--- src/rtl/volume_ramp_if.sv ---
// Valid/ready frame bus around the volume stage: upstream side (valid_i/ready_o/data_i)
// and downstream side (valid_o/ready_i/data_o), named from the stage's point of view.
interface volume_ramp_if #(
  parameter int width_p    = 24,
  parameter int channels_p = 2
);
  logic                           valid_i;
  logic                           ready_o;
  logic [channels_p*width_p-1:0]  data_i;
  logic                           valid_o;
  logic                           ready_i;
  logic [channels_p*width_p-1:0]  data_o;

  modport slave (
    input  valid_i, data_i, ready_i,
    output ready_o, valid_o, data_o
  );

  modport master (
    output valid_i, data_i, ready_i,
    input  ready_o, valid_o, data_o
  );
endinterface

--- src/rtl/volume_ramp.sv ---
// Multi-channel volume stage: per-channel arithmetic right shift, button-driven target,
// applied shift ramps one step per accepted frame, mute forces silence and max attenuation.
module volume_ramp #(
  parameter int width_p         = 24,
  parameter int channels_p      = 2,
  parameter int min_shift_p     = 0,
  parameter int max_shift_p     = 7,
  parameter int default_shift_p = 3
) (
  input  logic                               clk_i,
  input  logic                               reset_i,
  volume_ramp_if.slave                       bus,
  input  logic                               up_i,
  input  logic                               down_i,
  input  logic                               mute_i,
  output logic [$clog2(max_shift_p+1)-1:0]   shift_o,
  output logic                               mute_o
);

  localparam int sw_lp = $clog2(max_shift_p + 1);
  typedef logic [sw_lp-1:0] shift_t;

  localparam shift_t min_lp = shift_t'(min_shift_p);
  localparam shift_t max_lp = shift_t'(max_shift_p);
  localparam shift_t def_lp = shift_t'(default_shift_p);
  localparam shift_t one_lp = shift_t'(1);

  logic                           valid_q, valid_d;
  logic [channels_p*width_p-1:0]  data_q, data_d;
  shift_t                         target_q, target_d;
  shift_t                         applied_q, applied_d;
  logic                           mute_q, mute_d;
  logic                           up_q, down_q, mute_btn_q;

  logic ready, accept;
  logic up_ev, down_ev, mute_ev;

  function automatic logic [width_p-1:0] attenuate(logic [width_p-1:0] s, shift_t sh);
    return $unsigned($signed(s) >>> sh);
  endfunction

  always_comb begin
    ready   = ~valid_q | bus.ready_i;
    accept  = bus.valid_i & ready;
    up_ev   = up_i & ~up_q;
    down_ev = down_i & ~down_q;
    mute_ev = mute_i & ~mute_btn_q;

    valid_d = valid_q;
    data_d  = data_q;
    if (accept) begin
      valid_d = 1'b1;
      for (int unsigned k = 0; k < channels_p; k++) begin
        data_d[k*width_p +: width_p] = mute_q ? '0 : attenuate(bus.data_i[k*width_p +: width_p], applied_q);
      end
    end else if (bus.ready_i) begin
      valid_d = 1'b0;
    end

    target_d = target_q;
    if (up_ev && !down_ev && target_q != min_lp) begin
      target_d = target_q - one_lp;
    end else if (down_ev && !up_ev && target_q != max_lp) begin
      target_d = target_q + one_lp;
    end

    // Ramp uses the pre-edge target; mute pins the applied shift regardless of traffic.
    applied_d = applied_q;
    if (mute_q) begin
      applied_d = max_lp;
    end else if (accept) begin
      if (applied_q < target_q) begin
        applied_d = applied_q + one_lp;
      end else if (applied_q > target_q) begin
        applied_d = applied_q - one_lp;
      end
    end

    mute_d = mute_q ^ mute_ev;
  end

  always_ff @(posedge clk_i or negedge reset_i) begin
    if (!reset_i) begin
      valid_q    <= 1'b0;
      data_q     <= '0;
      target_q   <= def_lp;
      applied_q  <= def_lp;
      mute_q     <= 1'b0;
      up_q       <= 1'b0;
      down_q     <= 1'b0;
      mute_btn_q <= 1'b0;
    end else begin
      valid_q    <= valid_d;
      data_q     <= data_d;
      target_q   <= target_d;
      applied_q  <= applied_d;
      mute_q     <= mute_d;
      up_q       <= up_i;
      down_q     <= down_i;
      mute_btn_q <= mute_i;
    end
  end

  assign bus.ready_o = ready;
  assign bus.valid_o = valid_q;
  assign bus.data_o  = data_q;
  assign shift_o     = applied_q;
  assign mute_o      = mute_q;

endmodule

--- src/flat_wrapper.sv ---
// flat-port wrapper written by rule: the top's interface ports become plain ports
module volume_ramp_flat 
#(
  parameter int width_p         = 24,
  parameter int channels_p      = 2,
  parameter int min_shift_p     = 0,
  parameter int max_shift_p     = 7,
  parameter int default_shift_p = 3
)
  (clk_i, reset_i, up_i, down_i, mute_i, shift_o, mute_o, bus_valid_i, bus_data_i, bus_ready_i, bus_ready_o, bus_valid_o, bus_data_o);
  volume_ramp_if #(.width_p(width_p), .channels_p(channels_p)) bus_i ();
  input  logic clk_i;
  input  logic reset_i;
  input  logic up_i;
  input  logic down_i;
  input  logic mute_i;
  output logic [$clog2(max_shift_p+1)-1:0] shift_o;
  output logic mute_o;
  input wire logic [$bits(bus_i.valid_i)-1:0] bus_valid_i;
  input wire logic [$bits(bus_i.data_i)-1:0] bus_data_i;
  input wire logic [$bits(bus_i.ready_i)-1:0] bus_ready_i;
  output wire logic [$bits(bus_i.ready_o)-1:0] bus_ready_o;
  output wire logic [$bits(bus_i.valid_o)-1:0] bus_valid_o;
  output wire logic [$bits(bus_i.data_o)-1:0] bus_data_o;
  assign bus_i.valid_i = bus_valid_i;
  assign bus_i.data_i = bus_data_i;
  assign bus_i.ready_i = bus_ready_i;
  assign bus_ready_o = bus_i.ready_o;
  assign bus_valid_o = bus_i.valid_o;
  assign bus_data_o = bus_i.data_o;
  volume_ramp #(.width_p(width_p), .channels_p(channels_p), .min_shift_p(min_shift_p), .max_shift_p(max_shift_p), .default_shift_p(default_shift_p)) u_core (.clk_i(clk_i), .reset_i(reset_i), .bus(bus_i), .up_i(up_i), .down_i(down_i), .mute_i(mute_i), .shift_o(shift_o), .mute_o(mute_o));
endmodule
--- config.mk ---
export PLATFORM = ihp-sg13g2
export DESIGN_NAME = volume_ramp_flat
export DESIGN_NICKNAME = d
export VERILOG_FILES = /design/src/rtl/volume_ramp_if.sv /design/src/rtl/volume_ramp.sv /design/src/flat_wrapper.sv
export SDC_FILE = /design/constraint.sdc
export NUM_CORES = 1
export LEC_CHECK = 0
export BUFFER_PORTS_ARGS = -buffer_cell sg13g2_buf_2
export CORE_MARGIN = 35
export CORE_UTILIZATION = 35
export DETAILED_ROUTE_END_ITERATION = 16
export HOLD_SLACK_MARGIN = 0.05
export PLACE_DENSITY = 0.64
export REMOVE_ABC_BUFFERS = 1
export SYNTH_ARGS = -nofsm -noshare
export SYNTH_HDL_FRONTEND = slang
export SYNTH_SLANG_ARGS = --single-unit
--- constraint.sdc ---
create_clock -name clk_i -period 1.24 [get_ports clk_i]
set_input_delay 0.248 -clock clk_i [delete_from_list [all_inputs] [get_ports clk_i]]
set_output_delay 0.248 -clock clk_i [all_outputs]
set_load 0.02 [all_outputs]
==> summary.md <==
| Metric | Value |
|---|---|
| CTS tree | `done` |
| Post-synth top flop | `dfrbpq_1` |
| GP Congestion | `~0.53` |
| Worst min path class | `input port to register` |
| Area Growth Syn to Fin | `27.15%` |
| Part of the power in combinational logic | `0.342` |
| Crit path DAT | `around 900 ps` |
| Commonest non-fill, non-tap cell in the layout | `buf_2` |
| TritonCTS sink count | `59` |
| Power Dens Cells | `roughly 1000 nW/um^2` |
| Run status | `complete, but fails checks` |
| DR WL Metal3 | `7566 microns` |
| Post-CTS Setup Bufs | `0` |
| CP cell instances | `buf_8, buf_2, inv_1, buf_2` |
| RSZ-0062 raised after global routing | `no` |
| Crit path max fanout | `8` |
| Final Cycle Share | `0.9296` |
| Highest-count cells in the layout ignoring fill and taps | `buf_2 (121), mux2_1 (90), inv_1 (58), dfrbpq_1 (58), a22oi_1 (47)` |
| Largest net degree at the start of global routing | `17` |
| # port buffers | `about 110` |
| Drc violations | `0` |
| CP most frequent cell | `buf_2` |
| CTS buffer count | `17` |
| Tap Count | `0` |
| Worst slew pin tran | `roughly 250 ps` |
| Drt total wl | `17860 microns` |
| Die ar. | `~46000 sq um` |
| Final Net Count | `598` |
| Critical path's largest stage delay | `approximately 210 ps` |
| DR pass1 iterations | `4` |
| Share of cells above drive strength 1 | `0.2949` |
| Post-synth top area share | `0.3943` |
| Initial antenna violation count | `0` |
| Cells after synthesis | `380` |
| Static Leak | `751.7 nW` |
| Num ports | `109` |
| Pins Over Slew Limit | `0` |
| Global-route wire length before repair | `26110 microns` |
| Initial DRC Count | `roughly 170` |
| Cell family with most CP delay | `buffers and inverters` |
| Crit start category | `register` |
| Root buf cell | `buf_8` |
| Hold WS | `approximately 120 ps` |
| Max VDD drop | `9.351 mV` |
| Die X | `214.7 microns` |
| Starting Density | `0.3628` |
| Achievable Freq | `a little under 900 MHz` |
| Vias | `3288` |
| Congestion Overflow GR | `0` |
| Rows | `37` |
| Critical path required time | `990 ps` |
| Metal2 Wirelength | `between 10000 and 15000 microns` |
| Final Hold Violating Endpoints | `0` |
| Simple-Gate Fraction of Synth Area | `0.05322` |
| XOR/XNOR Fraction of Synth Area | `0.007921` |
| Number of global-route vias before repair | `3498` |
| Setup CP Type | `register to output port` |
| Pint | `7.160 mW` |
| Area leader, netlist | `dfrbpq_1` |
| Critical path buffers and inverters | `4` |
| Vias per cell | `between 6 and 7` |
| Post-synthesis sequential area ratio | `0.3943` |
| Syn avg cell area | `19.29 sq um` |
| Diodes inserted | `0` |
| Clk pin slew, worst setup/hold paths | `roughly 30 ps` |
| Mux contribution to synthesized area | `0.3163` |
| Gr usage total | `0.05168` |
| Overall power | `9.731 mW` |
| Failing checks | `max-fanout violations` |
| Number of H-tree levels | `4` |
| WL Metal4 | `270 microns` |
| Yosys reg bits | `59` |
| Clock buffer depth | `2` |
| Switching Share | `0.2642` |
| Pins over their fanout limit | `1` |
| Synth warn | `1` |
| Final ANT Viol Nets | `0` |
| Skew final | `10.33 ps` |
| Max-Cap Viols | `0` |
| Synth cell types | `27` |
| Endpoints failing setup | `0` |
| Largest family of logic cells by synthesized area | `multiplexers` |
| Relative slew slack | `0.9008` |
| CP max-delay cell | `dfrbpq_1` |
| Skew-Pair Late Insertion Delay | `around 300 ps` |
| Routed wire per std cell | `32.71 microns` |
| Largest cells by area after synthesis | `dfrbpq_1 (39%), mux2_1 (22%), mux4_1 (9.4%)` |
| Shortest period the worst path allows | `~1200 ps` |
| Clock power share | `0.274` |
| CP endpoint kind | `output port` |
| Total core area | `20210 sq um` |
| Die height | `214.7 microns` |
| Dpl hpwl | `15020 microns` |
| NetSw | `2.571 mW` |
| Sequential share of power | `0.384` |
| Compound-Gate Fraction of Synth Area | `0.1062` |
| Cell Area, Synth | `7332 sq um` |
-- final timing paths --
check	cells past startpoint	end	from	slack, ps
min in group asynchronous	1	u_core.bus.data_o[21]	reset_i	230
max in group asynchronous	2	u_core.bus.data_o[14]	reset_i	690
worst max-delay path	4	shift_o[1]	u_core.shift_o[1]	90
worst min-delay path	2	u_core.bus.valid_o	bus_valid_i	120
worst min register to register	2	u_core.bus.data_o[47]	u_core.bus.data_o[47]	280
worst max register to register	7	u_core.bus.data_o[25]	u_core.shift_o[0]	90
-- power groups by stage --
stage | clock, mW | combinational (mW) | sequential (mW)
2_1_floorplan | 0 | 1.70 | 4.23
6_report | 2.67 | 3.33 | 3.73
4_1_cts | 2.72 | 3.38 | 3.74
5_1_grt | 2.80 | 3.63 | 3.79
3_5_place_dp | 0 | 3.37 | 3.76
3_3_place_gp | 0 | 3.32 | 3.75
-- cell families after synthesis --
group / Yosys count
compound gates: 76
xor+xnor: 4
flops: 59
mux: 108
simple gates: 46
buf+inv: 87
-- what timing repair did --
item / CTS / global route
resized for setup: 0 / 3
hold endpoints to repair: 3 / 0
endpoints found under the setup margin: 0 / 2
hold buffers: 3 / 0
-- metrics by stage --
stage	TNS [ps]	setup slack (ps)	util	instances	area [sq um]
global route	0	2.676	0.4613	546	9322
floorplan	-72430	-1501	-	347	6737
finish	0	87.29	0.4613	546	9322
CTS	0	5.737	0.4607	546	9310
global placement	-44.45	-20.30	0.4199	521	8484
detailed placement	-296.6	-37.65	0.4199	521	8484
-- cell type report --
class                      instances  area, sq um
timing repair buffer             177         1807
multi-input combinational        234         3547
fill                            1191        10880
clock inverter                     5        27.22
inverter                          54        299.4
clock buffer                      17        749.3
sequential                        59         2892
-- per-layer routing --
metal / global-route usage / vias up / share of wire
Metal1: - / 1749 / -
Metal4: 0 / 0 / 0.015
Metal5: 0 / - / 0
Metal3: 0.08181 / 64 / 0.42
Metal2: 0.1298 / 1475 / 0.56
-- sequential cells by signal (all words and copies together), names as in the netlist --
signal,flops
u_core.shift_o,3
u_core.bus.valid_o,1
u_core.down_q,1
u_core.mute_btn_q,1
u_core.mute_o,1
u_core.target_q,3
u_core.bus.data_o,48
u_core.up_q,1
-- synth_stat cells (2+ instances only) --
cell	n
mux2_1	90
dfrbpq_1	59
inv_1	53
a22oi_1	47
o21ai_1	20
mux4_1	18
nand2_1	13
nor2_1	12
buf_8	11
buf_2	9
a21oi_1	8
buf_1	8
nand2b_1	7
buf_16	4
nor2b_1	4
xnor2_1	3
and3_1	2
nor2b_2	2
nor3_1	2
(Power assumes the default switching activity.)
